File: src/rtl/serializer_pkg.sv
// serializer_pkg: shared types and helpers for the PISO serializer.
// Holds the FSM state encoding and the bit-counter width function.
package serializer_pkg;

    typedef enum logic {
        IDLE  = 1'b0,
        SHIFT = 1'b1
    } state_t;

    // Counter must index bits 0..n-1; never narrower than one bit.
    function automatic int cnt_width(input int n);
        return (n <= 2) ? 1 : $clog2(n);
    endfunction

endpackage

File: src/rtl/dff_rst_en.sv
// dff_rst_en: 1-bit flop, synchronous active-high reset, load enable.
// Ports: clk, reset, en, d -> q (reset value set by rst_val).
module dff_rst_en #(
    parameter logic rst_val = 1'b0
) (
    input  logic clk,
    input  logic reset,
    input  logic en,
    input  logic d,
    output logic q
);

    always_ff @(posedge clk) begin
        if (reset)
            q <= rst_val;
        else if (en)
            q <= d;
    end

endmodule

File: src/rtl/serializer_piso.sv
// serializer_piso: nbits-wide word in (val/rdy), one bit per transfer out,
// LSB first with last marker. Ports: clk, reset, in_val/in_rdy/in_msg,
// out_val/out_rdy/out_msg/out_last.
module serializer_piso
    import serializer_pkg::*;
#(
    parameter int nbits = 8
) (
    input  logic             clk,
    input  logic             reset,
    input  logic             in_val,
    output logic             in_rdy,
    input  logic [nbits-1:0] in_msg,
    output logic             out_val,
    input  logic             out_rdy,
    output logic             out_msg,
    output logic             out_last
);

    localparam int CW = cnt_width(nbits);
    localparam logic [CW-1:0] LAST_IDX = CW'(nbits - 1);

    logic             state_bit;
    state_t           state_q;
    state_t           state_d;
    logic             state_en;
    logic [nbits-1:0] sreg_q;
    logic [nbits-1:0] sreg_d;
    logic             sreg_en;
    logic [CW-1:0]    cnt_q;
    logic [CW-1:0]    cnt_d;
    logic             cnt_en;

    logic is_shift;
    logic at_last;
    logic in_fire;
    logic out_fire;
    logic load;
    logic shift;
    logic done;

    assign state_q  = state_t'(state_bit);
    assign is_shift = (state_q == SHIFT);
    assign at_last  = is_shift & (cnt_q == LAST_IDX);

    // Outputs are forced quiet during reset even though state
    // only clears at the next edge.
    assign out_val  = is_shift & ~reset;
    assign out_msg  = out_val & sreg_q[0];
    assign out_last = out_val & at_last;
    assign in_rdy   = ~reset & (~is_shift | (out_last & out_rdy));

    assign in_fire  = in_val & in_rdy;
    assign out_fire = out_val & out_rdy;

    assign load  = in_fire;
    assign shift = out_fire & ~at_last;
    // Last bit leaves with nothing waiting behind it.
    assign done  = out_fire & at_last & ~in_val;

    always_comb begin
        sreg_d   = load ? in_msg : {1'b0, sreg_q[nbits-1:1]};
        sreg_en  = load | shift;
        cnt_d    = (load | done) ? '0 : cnt_q + 1'b1;
        cnt_en   = load | shift | done;
        state_d  = load ? SHIFT : IDLE;
        state_en = load | done;
    end

    dff_rst_en #(.rst_val(1'b0)) u_state (
        .clk   (clk),
        .reset (reset),
        .en    (state_en),
        .d     (logic'(state_d)),
        .q     (state_bit)
    );

    for (genvar i = 0; i < nbits; i++) begin : g_sreg
        dff_rst_en #(.rst_val(1'b0)) u_bit (
            .clk   (clk),
            .reset (reset),
            .en    (sreg_en),
            .d     (sreg_d[i]),
            .q     (sreg_q[i])
        );
    end

    for (genvar i = 0; i < CW; i++) begin : g_cnt
        dff_rst_en #(.rst_val(1'b0)) u_bit (
            .clk   (clk),
            .reset (reset),
            .en    (cnt_en),
            .d     (cnt_d[i]),
            .q     (cnt_q[i])
        );
    end

endmodule

File: config.mk
export PLATFORM = ihp-sg13g2
export DESIGN_NAME = serializer_piso
export DESIGN_NICKNAME = d
export VERILOG_FILES = /design/src/rtl/serializer_pkg.sv /design/src/rtl/dff_rst_en.sv /design/src/rtl/serializer_piso.sv
export SDC_FILE = /design/constraint.sdc
export NUM_CORES = 1
export LEC_CHECK = 0
export ABC_AREA = 1
export BUFFER_PORTS_ARGS = -buffer_cell sg13g2_buf_1
export CORE_UTILIZATION = 35
export CTS_CLUSTER_SIZE = 7
export DETAILED_ROUTE_END_ITERATION = 10
export GPL_ROUTABILITY_DRIVEN = 1
export SETUP_SLACK_MARGIN = 0.05
export SLEW_MARGIN = 10
export SYNTH_ARGS = -nofsm -noshare
export SYNTH_HDL_FRONTEND = slang
export SYNTH_SLANG_ARGS = --single-unit
File: constraint.sdc
create_clock -name clk -period 1.85 [get_ports clk]
set_clock_uncertainty 0.1 [all_clocks]
set_input_delay 0.555 -clock clk [delete_from_list [all_inputs] [get_ports clk]]
set_output_delay 0.555 -clock clk [all_outputs]
set_load 0.03 [all_outputs]
==> impl_metrics.prom, run 1 <==
# TYPE chip_impl_metric gauge
chip_impl_info{name="status",value="completed"} 1
chip_impl_metric{name="design.final.nets",unit=""} 148
chip_impl_metric{name="post_drt_via_cell_ratio",unit=""} 5.11
chip_impl_metric{name="floorplan.die_area",unit="um2"} 9440
chip_impl_metric{name="timing.final.crit_share",unit="%"} 93.9
chip_impl_metric{name="drt_first_iter_violations",unit=""} 59
chip_impl_info{name="tritoncts",value="built"} 1
chip_impl_metric{name="max-vdd-ir-drop",unit="mV"} 7.20
chip_impl_metric{name="clk_latency",unit="ns"} 0.17
chip_impl_metric{name="min_path_cells",unit=""} 2
chip_impl_metric{name="initial_antenna_violation_count",unit=""} 0
chip_impl_metric{name="cts_num_sinks",unit=""} 12
chip_impl_metric{name="grt_overflow_total",unit=""} 0
chip_impl_info{name="worstSetupPathType",value="in -> out"} 1
chip_impl_metric{name="numPortBuffers",unit=""} 15
chip_impl_metric{name="core.rowCount",unit=""} 16
chip_impl_metric{name="track_usage",unit="%"} 3.89
chip_impl_metric{name="max_slew.worst_pin.slew",unit="ns"} 0.175
chip_impl_metric{name="number_of_cell_instances_on_the_worst_register_to_register_path",unit=""} 10
chip_impl_metric{name="yosys.cell_types.count",unit=""} 18
chip_impl_metric{name="first_global_vias",unit=""} 656
chip_impl_metric{name="syn_area",unit="um2"} 1350
chip_impl_metric{name="fmax",unit="GHz"} 0.575
chip_impl_metric{name="total_leakage_power",unit="uW"} 0.136
chip_impl_metric{name="gpl.final_weighted_congestion",unit=""} 0.436
chip_impl_metric{name="final-setup-viol-count",unit=""} 0
chip_impl_metric{name="post_synth_inst_count",unit=""} 97
chip_impl_metric{name="detailroute.via_count",unit=""} 685
chip_impl_metric{name="tapCellCount",unit=""} 0
chip_impl_info{name="clockRootBuffer",value="buf_2"} 1
chip_impl_info{name="end_kind",value="output pin"} 1
chip_impl_metric{name="number_of_h_tree_levels",unit=""} 1
chip_impl_metric{name="worst_ep_arrival_time",unit="ns"} 1.08
chip_impl_metric{name="post-route-worst-setup-slack",unit="ns"} 0.112
chip_impl_metric{name="timing.hold.ws",unit="ns"} 0.224
chip_impl_metric{name="area_growth_syn_to_layout",unit="%"} 18.5
chip_impl_metric{name="synth-compound-area-share",unit="%"} 9.12
chip_impl_metric{name="fp.dieH",unit="um"} 97.2
chip_impl_metric{name="power-per-cell-area",unit="nW/um2"} 322
chip_impl_metric{name="synth_sequential_area_ratio",unit="%"} 43.4
chip_impl_metric{name="cts_hold_buf",unit=""} 0
chip_impl_metric{name="fillCellCount",unit=""} 252
chip_impl_metric{name="clk_transition_reported_paths",unit="ns"} 0.07
chip_impl_metric{name="detail_route.wl_per_cell",unit="um"} 18.2
chip_impl_metric{name="die_w",unit="um"} 97.2
chip_impl_metric{name="drc_errors",unit=""} 0
chip_impl_metric{name="ys_warn_count",unit=""} 1
chip_impl_metric{name="cts.path.max_buffers",unit=""} 2
chip_impl_metric{name="num_antenna_cells",unit=""} 0
chip_impl_metric{name="synthMuxAreaShare",unit="%"} 0
chip_impl_metric{name="final.min_clock_period",unit="ns"} 1.74
chip_impl_metric{name="max-slew-margin-rel",unit="%"} 93.0
chip_impl_info{name="holdCritStartpoint",value="g_sreg[4].u_bit.q$_SDFFE_PP0P_"} 1
chip_impl_metric{name="synth_xor_area_share",unit="%"} 1.07
chip_impl_metric{name="grt_max_degree",unit=""} 9
chip_impl_metric{name="required",unit="ns"} 1.19
chip_impl_metric{name="initial_utilization",unit="%"} 36.1
chip_impl_metric{name="ioPinCount",unit=""} 16
chip_impl_info{name="min-delay-path-class",value="reg -> reg"} 1
chip_impl_info{name="reg2reg_to",value="g_sreg[5].u_bit.q$_SDFFE_PP0P_"} 1
chip_impl_info{name="critPathLaunchType",value="input pin"} 1
chip_impl_metric{name="cts_inserted_buffers",unit=""} 3
chip_impl_metric{name="layout-drive-gt1-share",unit="%"} 11.2
chip_impl_metric{name="wl",unit="mm"} 2.44
chip_impl_metric{name="route.antenna.remaining_nets",unit=""} 0
chip_impl_metric{name="max_fanout_violation_count",unit=""} 0
chip_impl_metric{name="finalSetupTns",unit="ns"} 0
chip_impl_metric{name="core",unit="um2"} 3740
chip_impl_metric{name="slew_viol_final",unit=""} 0
chip_impl_info{name="synth_comb_area_leader",value="simple AND/OR/NAND/NOR gates"} 1
chip_impl_metric{name="placement.setup.worst_slack",unit="ns"} 0.0159
chip_impl_info{name="rsz0062_at_grt",value="no"} 1
chip_impl_metric{name="max_cap_violations",unit=""} 0
chip_impl_metric{name="final_hold_viol_count",unit=""} 0
chip_impl_metric{name="wire_length_of_the_first_global_routing_pass",unit="mm"} 3.94
chip_impl_metric{name="drt_pass1_iterations",unit=""} 4
chip_impl_metric{name="postSynthAreaPerCell",unit="um2"} 14.0
chip_impl_metric{name="yosys.area_share.simple",unit="%"} 33.6
chip_impl_metric{name="dp.final_hpwl",unit="mm"} 1.91
chip_impl_info{name="timing.rr.start",value="g_cnt[1].u_bit.q$_SDFFE_PP0P_"} 1
chip_impl_metric{name="timing.reg2reg.setup_slack",unit="ns"} 0.49
chip_impl_info{name="worst_hold_path.endpoint",value="g_sreg[4].u_bit.q$_SDFFE_PP0P_"} 1
chip_impl_metric{name="ys_seq_elements",unit=""} 12
chip_impl_metric{name="top_fanout_value_on_the_critical_path",unit=""} 3
[state kept, by name (all words and copies together) (netlist names)]
name,count
g_cnt.u_bit.q,3
u_state.q,1
g_sreg.u_bit.q,8
[Yosys cell counts]
| master | n | area share (%) |
|---|---|---|
| inv_1 | 13 | 5.2 |
| xnor2_1 | 1 | 1.1 |
| nand2_2 | 6 | 4.8 |
| nor2b_1 | 2 | 1.3 |
| inv_8 | 1 | 1.3 |
| dfrbpq_1 | 12 | 43 |
| o21ai_1 | 2 | 1.3 |
| nor2_1 | 3 | 1.6 |
| buf_4 | 2 | 2.1 |
| nor2b_2 | 1 | 0.94 |
| tiehi | 1 | 0.54 |
| nand3_1 | 10 | 6.7 |
| buf_8 | 2 | 3.5 |
| nand4_1 | 7 | 5.6 |
| nand2_1 | 21 | 11 |
| nor3_1 | 2 | 1.3 |
| a21oi_1 | 10 | 6.7 |
| a21oi_2 | 1 | 1.1 |
[worst max-delay path, cell delays in order]
cell and delay [ns]:
buf_2 0.09, inv_8 0.03, nand2_2 0.05, nor2b_2 0.07
nand2_2 0.08, a21oi_2 0.11, buf_8 0.11
[per-stage QoR]
stage | util (%) | total power [uW] | instance area (um2) | std cells
floorplan | - | 417 | 1430 | 108
global placement | 41.1 | 428 | 1540 | 129
detailed placement | 41.1 | 430 | 1540 | 129
CTS | 42.0 | 516 | 1570 | 132
global route | 42.8 | 535 | 1600 | 134
finish | 42.8 | 517 | 1600 | 134
[cells in the final DEF (no fill, tap or decap)]
master    Yosys  layout
nand3_1      10      10
o21ai_1       2       2
dfrbpq_1     12      12
a21oi_2       1       2
nor2b_2       1       1
nand2_2       6       6
tiehi         1      12
nand2_1      21      21
nor2b_1       2       2
a21oi_1      10       9
buf_1         0      25
inv_1        13      13
nor2_1        3       3
buf_8         2       1
nor3_1        2       2
inv_8         1       1
xnor2_1       1       1
nand4_1       7       7
buf_2         0       4
[layer usage]
metal / part of all wire, % / routed length, um / up-vias / track usage, %
Metal1: - / - / 386 / -
Metal2: 57 / 1390 / 282 / 11.2
Metal3: 39 / 944 / 17 / 5.00
Metal4: 4.0 / 98 / 0 / 0.265
Metal5: 0 / 0 / - / 0
[worst max-delay path by stage]
stage / endpoint / slack (ns) / start
6_report: in_rdy / 0.11 / reset
5_1_grt: in_rdy / 0.07 / reset
4_1_cts: in_rdy / 0.07 / reset
3_5_place_dp: in_rdy / 0.02 / reset
3_3_place_gp: in_rdy / 0.06 / reset
2_1_floorplan: in_rdy / 0.14 / reset
[power breakdown]
group | total [uW] | switching (uW) | internal [uW]
logic | 57.8 | 34.9 | 22.9
registers | 369 | 5.07 | 364
clock network | 90.5 | 57.7 | 32.7
total | 517 | 97.7 | 419
[what timing repair did]
item                       CTS  global route
pin swaps                    0             1
resized for setup            2             3
setup endpoints to repair    1             1
setup buffers                0             2
[layout make-up]
class | count | area (um2) | share of cell area (%)
Inverter | 14 | 88.9 | 5.54
Timing Repair Buffer | 27 | 214 | 13.3
Multi-Input combinational cell | 66 | 599 | 37.3
Sequential cell | 12 | 588 | 36.7
Clock buffer | 3 | 27.2 | 1.70
Tie cell | 12 | 87.1 | 5.43
[cell families (layout without fill, tap and decap cells)]
| group | Yosys count | count (layout) |
|---|---|---|
| AO/OA/AOI/OAI | 13 | 13 |
| AND/OR/NAND/NOR | 52 | 52 |
| buffers and inverters | 18 | 44 |
| flip-flops | 12 | 12 |
| other | 1 | 12 |
| XOR/XNOR | 1 | 1 |
(Power assumes the default switching activity.)
==> run 2: changes to the inputs <==
- CORE_AREA: unset -> 18 18 81 84
- CORE_UTILIZATION: 35 -> unset
- DIE_AREA: unset -> 0 0 99 102
==> impl_metrics.prom, run 2 (synthesized netlist as in run 1, its figures left out) <==
# TYPE chip_impl_metric gauge
chip_impl_info{name="status",value="completed"} 1
chip_impl_metric{name="design.final.nets",unit=""} 147
chip_impl_metric{name="ioPinCount",unit=""} 16
chip_impl_metric{name="drt_first_iter_violations",unit=""} 90
chip_impl_metric{name="floorplan.die_area",unit="um2"} 10100
chip_impl_metric{name="cts.path.max_buffers",unit=""} 2
chip_impl_info{name="end_kind",value="output pin"} 1
chip_impl_metric{name="drc_errors",unit=""} 0
chip_impl_metric{name="slew_viol_final",unit=""} 0
chip_impl_metric{name="timing.final.crit_share",unit="%"} 93.1
chip_impl_info{name="registers_with_the_most_flip_flops",value="g_sreg.u_bit.q (8), g_cnt.u_bit.q (3), u_state.q (1)"} 1
chip_impl_info{name="worst_setup_path_startpoint",value="reset"} 1
chip_impl_metric{name="max_fanout_violation_count",unit=""} 0
chip_impl_metric{name="fmax",unit="GHz"} 0.581
chip_impl_metric{name="num_antenna_cells",unit=""} 0
chip_impl_metric{name="dr_wl_metal3",unit="mm"} 1.14
chip_impl_metric{name="clk_latency",unit="ns"} 0.17
chip_impl_metric{name="max_cap_violations",unit=""} 0
chip_impl_info{name="critical_path.slowest_cell",value="buf_2"} 1
chip_impl_info{name="min-delay-path-class",value="reg -> reg"} 1
chip_impl_info{name="reg2reg_to",value="g_cnt[2].u_bit.q$_SDFFE_PP0P_"} 1
chip_impl_metric{name="tapCellCount",unit=""} 0
chip_impl_metric{name="detailroute.via_count",unit=""} 684
chip_impl_metric{name="max-vdd-ir-drop",unit="mV"} 1.87
chip_impl_metric{name="grt_overflow_total",unit=""} 0
chip_impl_metric{name="switchingPower",unit="uW"} 90.7
chip_impl_metric{name="detail_route.wl_per_cell",unit="um"} 17.6
chip_impl_metric{name="worst_ep_arrival_time",unit="ns"} 1.07
chip_impl_metric{name="largest_register_ffs",unit=""} 8
chip_impl_metric{name="drt_pass1_iterations",unit=""} 4
chip_impl_metric{name="fp.dieH",unit="um"} 102
chip_impl_metric{name="post-route-worst-setup-slack",unit="ns"} 0.128
chip_impl_metric{name="comb_power_share",unit="%"} 10.7
chip_impl_metric{name="power-per-cell-area",unit="nW/um2"} 322
chip_impl_metric{name="timing.hold.ws",unit="ns"} 0.223
chip_impl_metric{name="post_drt_via_cell_ratio",unit=""} 5.14
chip_impl_info{name="critical-path-top-cell-by-count",value="nand2_2"} 1
chip_impl_metric{name="timing.reg2reg.setup_slack",unit="ns"} 0.48
chip_impl_info{name="clockRootBuffer",value="buf_2"} 1
chip_impl_metric{name="core",unit="um2"} 4010
chip_impl_info{name="rsz0062_at_grt",value="no"} 1
chip_impl_info{name="timing.rr.start",value="g_cnt[0].u_bit.q$_SDFFE_PP0P_"} 1
chip_impl_info{name="worstPathCellList",value="buf_1 -> inv_8 -> nand2_2 -> nor2b_2 -> nand2_2 -> a21oi_2 -> buf_2"} 1
chip_impl_metric{name="metal4_wirelength",unit="um"} 40
chip_impl_metric{name="numPortBuffers",unit=""} 15
chip_impl_info{name="worstSetupPathType",value="in -> out"} 1
chip_impl_metric{name="timing.critical_path.depth",unit=""} 7
chip_impl_metric{name="min_path_cells",unit=""} 2
chip_impl_metric{name="initial_utilization",unit="%"} 33.8
chip_impl_metric{name="max_slew.worst_pin.slew",unit="ns"} 0.182
chip_impl_metric{name="final-setup-viol-count",unit=""} 0
chip_impl_info{name="critPathLaunchType",value="input pin"} 1
chip_impl_metric{name="clk_transition_reported_paths",unit="ns"} 0.07
chip_impl_metric{name="gpl.final_weighted_congestion",unit=""} 0.477
chip_impl_metric{name="slowest_delay",unit="ns"} 0.13
chip_impl_info{name="layout.cells.most_common",value="buf_1"} 1
chip_impl_metric{name="final.min_clock_period",unit="ns"} 1.72
chip_impl_metric{name="total_leakage_power",unit="uW"} 0.151
chip_impl_metric{name="cts_inserted_buffers",unit=""} 3
chip_impl_metric{name="power.switching_fraction",unit="%"} 17.8
chip_impl_metric{name="power.clock.fraction",unit="%"} 16.6
chip_impl_info{name="critPathTopFamily",value="buffers and inverters"} 1
chip_impl_info{name="mostFrequentLayoutCells",value="buf_1 (25), nand2_1 (21), inv_1 (13)"} 1
chip_impl_metric{name="core.rowCount",unit=""} 17
chip_impl_metric{name="initial_antenna_violation_count",unit=""} 0
chip_impl_metric{name="top_fanout_value_on_the_critical_path",unit=""} 3
chip_impl_metric{name="drt-metal2-wl",unit="mm"} 1.16
chip_impl_metric{name="dp.final_hpwl",unit="mm"} 1.85
chip_impl_metric{name="number_of_h_tree_levels",unit=""} 1
chip_impl_metric{name="area_growth_syn_to_layout",unit="%"} 16.8
chip_impl_info{name="timing.critical_path.to",value="in_rdy"} 1
chip_impl_metric{name="cts_num_sinks",unit=""} 12
chip_impl_metric{name="route.antenna.remaining_nets",unit=""} 0
chip_impl_metric{name="cp_num_buf_inv",unit=""} 3
chip_impl_metric{name="wire_length_of_the_first_global_routing_pass",unit="mm"} 3.87
chip_impl_metric{name="placement.setup.worst_slack",unit="ns"} 0.0601
chip_impl_metric{name="max-slew-margin-rel",unit="%"} 92.7
chip_impl_metric{name="track_usage",unit="%"} 3.47
chip_impl_metric{name="p_seq_share",unit="%"} 72.7
chip_impl_metric{name="final_hold_viol_count",unit=""} 0
chip_impl_metric{name="required",unit="ns"} 1.19
chip_impl_metric{name="number_of_cell_instances_on_the_worst_register_to_register_path",unit=""} 11
chip_impl_metric{name="internal_power_consumption",unit="uW"} 418
chip_impl_metric{name="layout-drive-gt1-share",unit="%"} 10.5
chip_impl_metric{name="finalSetupTns",unit="ns"} 0
chip_impl_metric{name="first_global_vias",unit=""} 691
chip_impl_metric{name="die_w",unit="um"} 99
chip_impl_metric{name="wl",unit="mm"} 2.34
chip_impl_metric{name="cts_hold_buf",unit=""} 0
chip_impl_metric{name="grt_max_degree",unit=""} 9
chip_impl_metric{name="post-cts-setup-buffer-count",unit=""} 0
chip_impl_info{name="registers.top_by_ff_count",value="g_sreg.u_bit.q"} 1
chip_impl_info{name="tritoncts",value="built"} 1
[run 2: per-stage QoR]
stage	util (%)	total power, uW	std cells	area (um2)
after global placement	38.6	429	130	1550
after CTS	39.2	512	133	1570
after detailed placement	38.6	430	130	1550
after global routing	39.4	530	133	1580
final	39.4	508	133	1580
after floorplan	-	417	108	1430
[run 2: worst min-delay path by stage]
stage               slack [ns]                        endpoint                            from
global route              0.25  g_sreg[2].u_bit.q$_SDFFE_PP0P_  g_sreg[2].u_bit.q$_SDFFE_PP0P_
global placement          0.20  g_sreg[1].u_bit.q$_SDFFE_PP0P_  g_sreg[1].u_bit.q$_SDFFE_PP0P_
finish                    0.22  g_sreg[3].u_bit.q$_SDFFE_PP0P_  g_sreg[3].u_bit.q$_SDFFE_PP0P_
floorplan                 0.18  g_sreg[7].u_bit.q$_SDFFE_PP0P_  g_sreg[7].u_bit.q$_SDFFE_PP0P_
detailed placement        0.21  g_sreg[5].u_bit.q$_SDFFE_PP0P_  g_sreg[5].u_bit.q$_SDFFE_PP0P_
CTS                       0.23  g_sreg[5].u_bit.q$_SDFFE_PP0P_  g_sreg[5].u_bit.q$_SDFFE_PP0P_
[run 2: layout make-up]
class                   instances  area (um2)
tie cells                      12        87.1
multi-input cells              66         599
clock buffers                   3        27.2
repair buffers                 26         191
inverters                      14        88.9
fillers                       282        2430
flip-flops and latches         12         588
[run 2: layer usage]
metal   share of wire [%]  GRT usage, %
Metal5                  0             0
Metal4                1.7             0
Metal2                 50          8.65
Metal3                 49          5.54
[run 2: worst reg2reg max path, stage by stage (launching register included)]
cell and delay (ns):
dfrbpq_1 0.21, nand2_1 0.08, nor2_1 0.12, nand2_2 0.08, buf_1 0.09, nand2_2 0.04
nand3_1 0.13, buf_1 0.17, o21ai_1 0.11, nor2_1 0.07, nand2_1 0.04, inv_1 0.03
[run 2: what timing repair did]
item	in CTS	in global routing
endpoints found under the setup margin	0	1
endpoints found under the hold margin	0	0
resized for setup	0	2
[run 2: power groups by stage]
stage / Clock [uW] / Sequential, uW / Combinational [uW]
4_1_cts: 89.1 / 369 / 54.1
3_3_place_gp: 0 / 376 / 53.4
6_report: 84.5 / 369 / 54.5
3_5_place_dp: 0 / 376 / 53.8
2_1_floorplan: 0 / 375 / 41.8
5_1_grt: 98.5 / 369 / 62.1
==> run 3: changes to the inputs <==
- CELL_PAD_IN_SITES_DETAIL_PLACEMENT: unset -> 1
- CELL_PAD_IN_SITES_GLOBAL_PLACEMENT: unset -> 2
- CORE_AREA: 18 18 81 84 -> unset
- CORE_UTILIZATION: unset -> 34
- DIE_AREA: 0 0 99 102 -> unset
- PLACE_DENSITY_LB_ADDON: unset -> 0.1
==> impl_metrics.prom, run 3 (synthesized netlist as in run 1, its figures left out) <==
# TYPE chip_impl_metric gauge
chip_impl_info{name="status",value="completed"} 1
chip_impl_metric{name="cts.path.max_buffers",unit=""} 2
chip_impl_metric{name="slew_viol_final",unit=""} 0
chip_impl_metric{name="final.min_clock_period",unit="ns"} 1.72
chip_impl_metric{name="seqCellArea",unit="um2"} 588
chip_impl_metric{name="p_total",unit="uW"} 519
chip_impl_metric{name="route.antenna.remaining_nets",unit=""} 0
chip_impl_metric{name="power-per-cell-area",unit="nW/um2"} 315
chip_impl_info{name="tritoncts",value="built"} 1
chip_impl_metric{name="grt_overflow_total",unit=""} 0
chip_impl_metric{name="layout-drive-gt1-share",unit="%"} 10.7
chip_impl_metric{name="post_drt_via_cell_ratio",unit=""} 5.07
chip_impl_info{name="critPathLaunchType",value="input pin"} 1
chip_impl_metric{name="top_fanout_value_on_the_critical_path",unit=""} 3
chip_impl_metric{name="drc_errors",unit=""} 0
chip_impl_info{name="timing.rr.start",value="g_cnt[1].u_bit.q$_SDFFE_PP0P_"} 1
chip_impl_metric{name="gpl.final_weighted_congestion",unit=""} 0.452
chip_impl_metric{name="numPortBuffers",unit=""} 15
chip_impl_metric{name="number_of_h_tree_levels",unit=""} 1
chip_impl_metric{name="core",unit="um2"} 3770
chip_impl_metric{name="cts_num_sinks",unit=""} 12
chip_impl_metric{name="cp_num_buf_inv",unit=""} 3
chip_impl_metric{name="required",unit="ns"} 1.19
chip_impl_info{name="critPathTopFamily",value="buffers and inverters"} 1
chip_impl_metric{name="drt_first_iter_violations",unit=""} 22
chip_impl_info{name="worstPathCellList",value="buf_2 -> inv_8 -> nand2_2 -> nor2b_2 -> nand2_2 -> a21oi_2 -> buf_8"} 1
chip_impl_metric{name="max-vdd-ir-drop",unit="mV"} 1.87
chip_impl_metric{name="clk_latency",unit="ns"} 0.17
chip_impl_info{name="clockRootBuffer",value="buf_2"} 1
chip_impl_metric{name="max_slew.worst_pin.slew",unit="ns"} 0.196
chip_impl_metric{name="multiInputGateArea",unit="um2"} 599
chip_impl_metric{name="dp.final_hpwl",unit="mm"} 2.19
chip_impl_info{name="layout.cells.most_common",value="buf_1"} 1
chip_impl_metric{name="post-route-util",unit="%"} 43.7
chip_impl_metric{name="die_w",unit="um"} 98.1
chip_impl_metric{name="finalSetupTns",unit="ns"} 0
chip_impl_metric{name="max_fanout_violation_count",unit=""} 0
chip_impl_metric{name="grt_max_degree",unit=""} 9
chip_impl_metric{name="fp.dieH",unit="um"} 98.1
chip_impl_info{name="worst_hold_path.endpoint",value="g_sreg[5].u_bit.q$_SDFFE_PP0P_"} 1
chip_impl_info{name="registers_with_the_most_flip_flops",value="g_sreg.u_bit.q (8), g_cnt.u_bit.q (3), u_state.q (1)"} 1
chip_impl_metric{name="tapCellCount",unit=""} 0
chip_impl_metric{name="area_growth_syn_to_layout",unit="%"} 21.7
chip_impl_metric{name="first_global_vias",unit=""} 742
chip_impl_metric{name="detailroute.via_count",unit=""} 710
chip_impl_metric{name="clk_transition_reported_paths",unit="ns"} 0.06
chip_impl_info{name="critical_path.slowest_cell",value="buf_8"} 1
chip_impl_metric{name="max_cap_violations",unit=""} 0
chip_impl_metric{name="initial_utilization",unit="%"} 35.9
chip_impl_metric{name="worst_ep_arrival_time",unit="ns"} 1.06
chip_impl_metric{name="total_leakage_power",unit="uW"} 0.121
chip_impl_metric{name="design.final.nets",unit=""} 154
chip_impl_metric{name="ioPinCount",unit=""} 16
chip_impl_metric{name="track_usage",unit="%"} 4.36
chip_impl_metric{name="max-slew-margin-rel",unit="%"} 92.2
chip_impl_metric{name="wl",unit="mm"} 2.82
chip_impl_info{name="end_kind",value="output pin"} 1
chip_impl_info{name="critical-path-top-cell-by-count",value="nand2_2"} 1
chip_impl_metric{name="detail_route.wl_per_cell",unit="um"} 20.1
chip_impl_metric{name="fmax",unit="GHz"} 0.583
chip_impl_info{name="min-delay-path-class",value="reg -> reg"} 1
chip_impl_metric{name="fillCellCount",unit=""} 305
chip_impl_metric{name="largest_register_ffs",unit=""} 8
chip_impl_info{name="registers.top_by_ff_count",value="g_sreg.u_bit.q"} 1
chip_impl_metric{name="floorplan.die_area",unit="um2"} 9620
chip_impl_metric{name="num_antenna_cells",unit=""} 0
chip_impl_metric{name="initial_antenna_violation_count",unit=""} 0
chip_impl_metric{name="wire_length_of_the_first_global_routing_pass",unit="mm"} 4.49
chip_impl_info{name="worstSetupPathType",value="in -> out"} 1
chip_impl_metric{name="timing.reg2reg.setup_slack",unit="ns"} 0.40
chip_impl_metric{name="min_path_cells",unit=""} 2
chip_impl_info{name="rsz0062_at_grt",value="no"} 1
chip_impl_metric{name="final_hold_viol_count",unit=""} 0
chip_impl_info{name="reg2reg_to",value="g_sreg[7].u_bit.q$_SDFFE_PP0P_"} 1
chip_impl_info{name="holdCritStartpoint",value="g_sreg[5].u_bit.q$_SDFFE_PP0P_"} 1
chip_impl_metric{name="timing.final.crit_share",unit="%"} 92.7
chip_impl_metric{name="number_of_cell_instances_on_the_worst_register_to_register_path",unit=""} 13
chip_impl_metric{name="drt_pass1_iterations",unit=""} 4
chip_impl_metric{name="final-setup-viol-count",unit=""} 0
chip_impl_info{name="mostFrequentLayoutCells",value="buf_1 (31), nand2_1 (21), inv_1 (13)"} 1
chip_impl_metric{name="cts_inserted_buffers",unit=""} 3
chip_impl_metric{name="core.rowCount",unit=""} 16
chip_impl_metric{name="slowest_delay",unit="ns"} 0.10
-- run 3: changes by cell type in the layout (fill, tap and decap cells not counted), sizes merged --
cell	delta
buf	+7
-- run 3: worst max path at each step --
stage           from      to  slack (ns)  cells past startpoint
2_1_floorplan  reset  in_rdy        0.14                      5
3_3_place_gp   reset  in_rdy        0.08                      7
3_5_place_dp   reset  in_rdy        0.03                      7
4_1_cts        reset  in_rdy        0.06                      7
5_1_grt        reset  in_rdy        0.07                      7
6_report       reset  in_rdy        0.13                      7
-- run 3: what timing repair did --
item / CTS / global route
setup endpoints to repair: 1 / 1
setup buffers: 0 / 7
hold buffers: 0 / 0
resized for setup: 1 / 4
-- run 3: worst reg2reg max path: stages, from the launching register on --
cell and delay [ns]:
dfrbpq_1 0.21, nand2_1 0.07, nor2_1 0.11, nand2_2 0.08, a21oi_2 0.09, buf_1 0.09
buf_1 0.06, buf_1 0.06, buf_1 0.06, buf_1 0.06, buf_1 0.06, buf_1 0.07
nand3_1 0.08, a21oi_1 0.10
-- run 3: final cells by class --
class | instances | share of cell area, %
multi-input combinational | 66 | 36.3
timing repair buffer | 33 | 15.6
inverter | 14 | 5.40
sequential | 12 | 35.7
clock buffer | 3 | 1.65
tie | 12 | 5.29
-- run 3: metrics by stage --
stage	hold WS, ns	area [um2]	setup WS, ns	instances
after CTS	0.228	1570	0.0600	133
after floorplan	0.177	1430	0.138	108
final	0.221	1650	0.134	140
after global routing	0.240	1650	0.0735	140
after detailed placement	0.208	1550	0.0295	130
after global placement	0.197	1550	0.0824	130
-- run 3: per-layer routing --
layer,vias to the layer above,track usage [%],routed length [um]
Metal1,398,-,-
Metal2,308,11.9,1700
Metal3,4,6.31,1090
Metal4,0,0,20
Metal5,-,0,0
-- run 3: power breakdown --
| part | switching (uW) | internal [uW] | total (uW) |
|---|---|---|---|
| logic | 37.5 | 26.1 | 63.6 |
| clock network | 53.7 | 32.6 | 86.4 |
| registers | 4.88 | 364 | 369 |
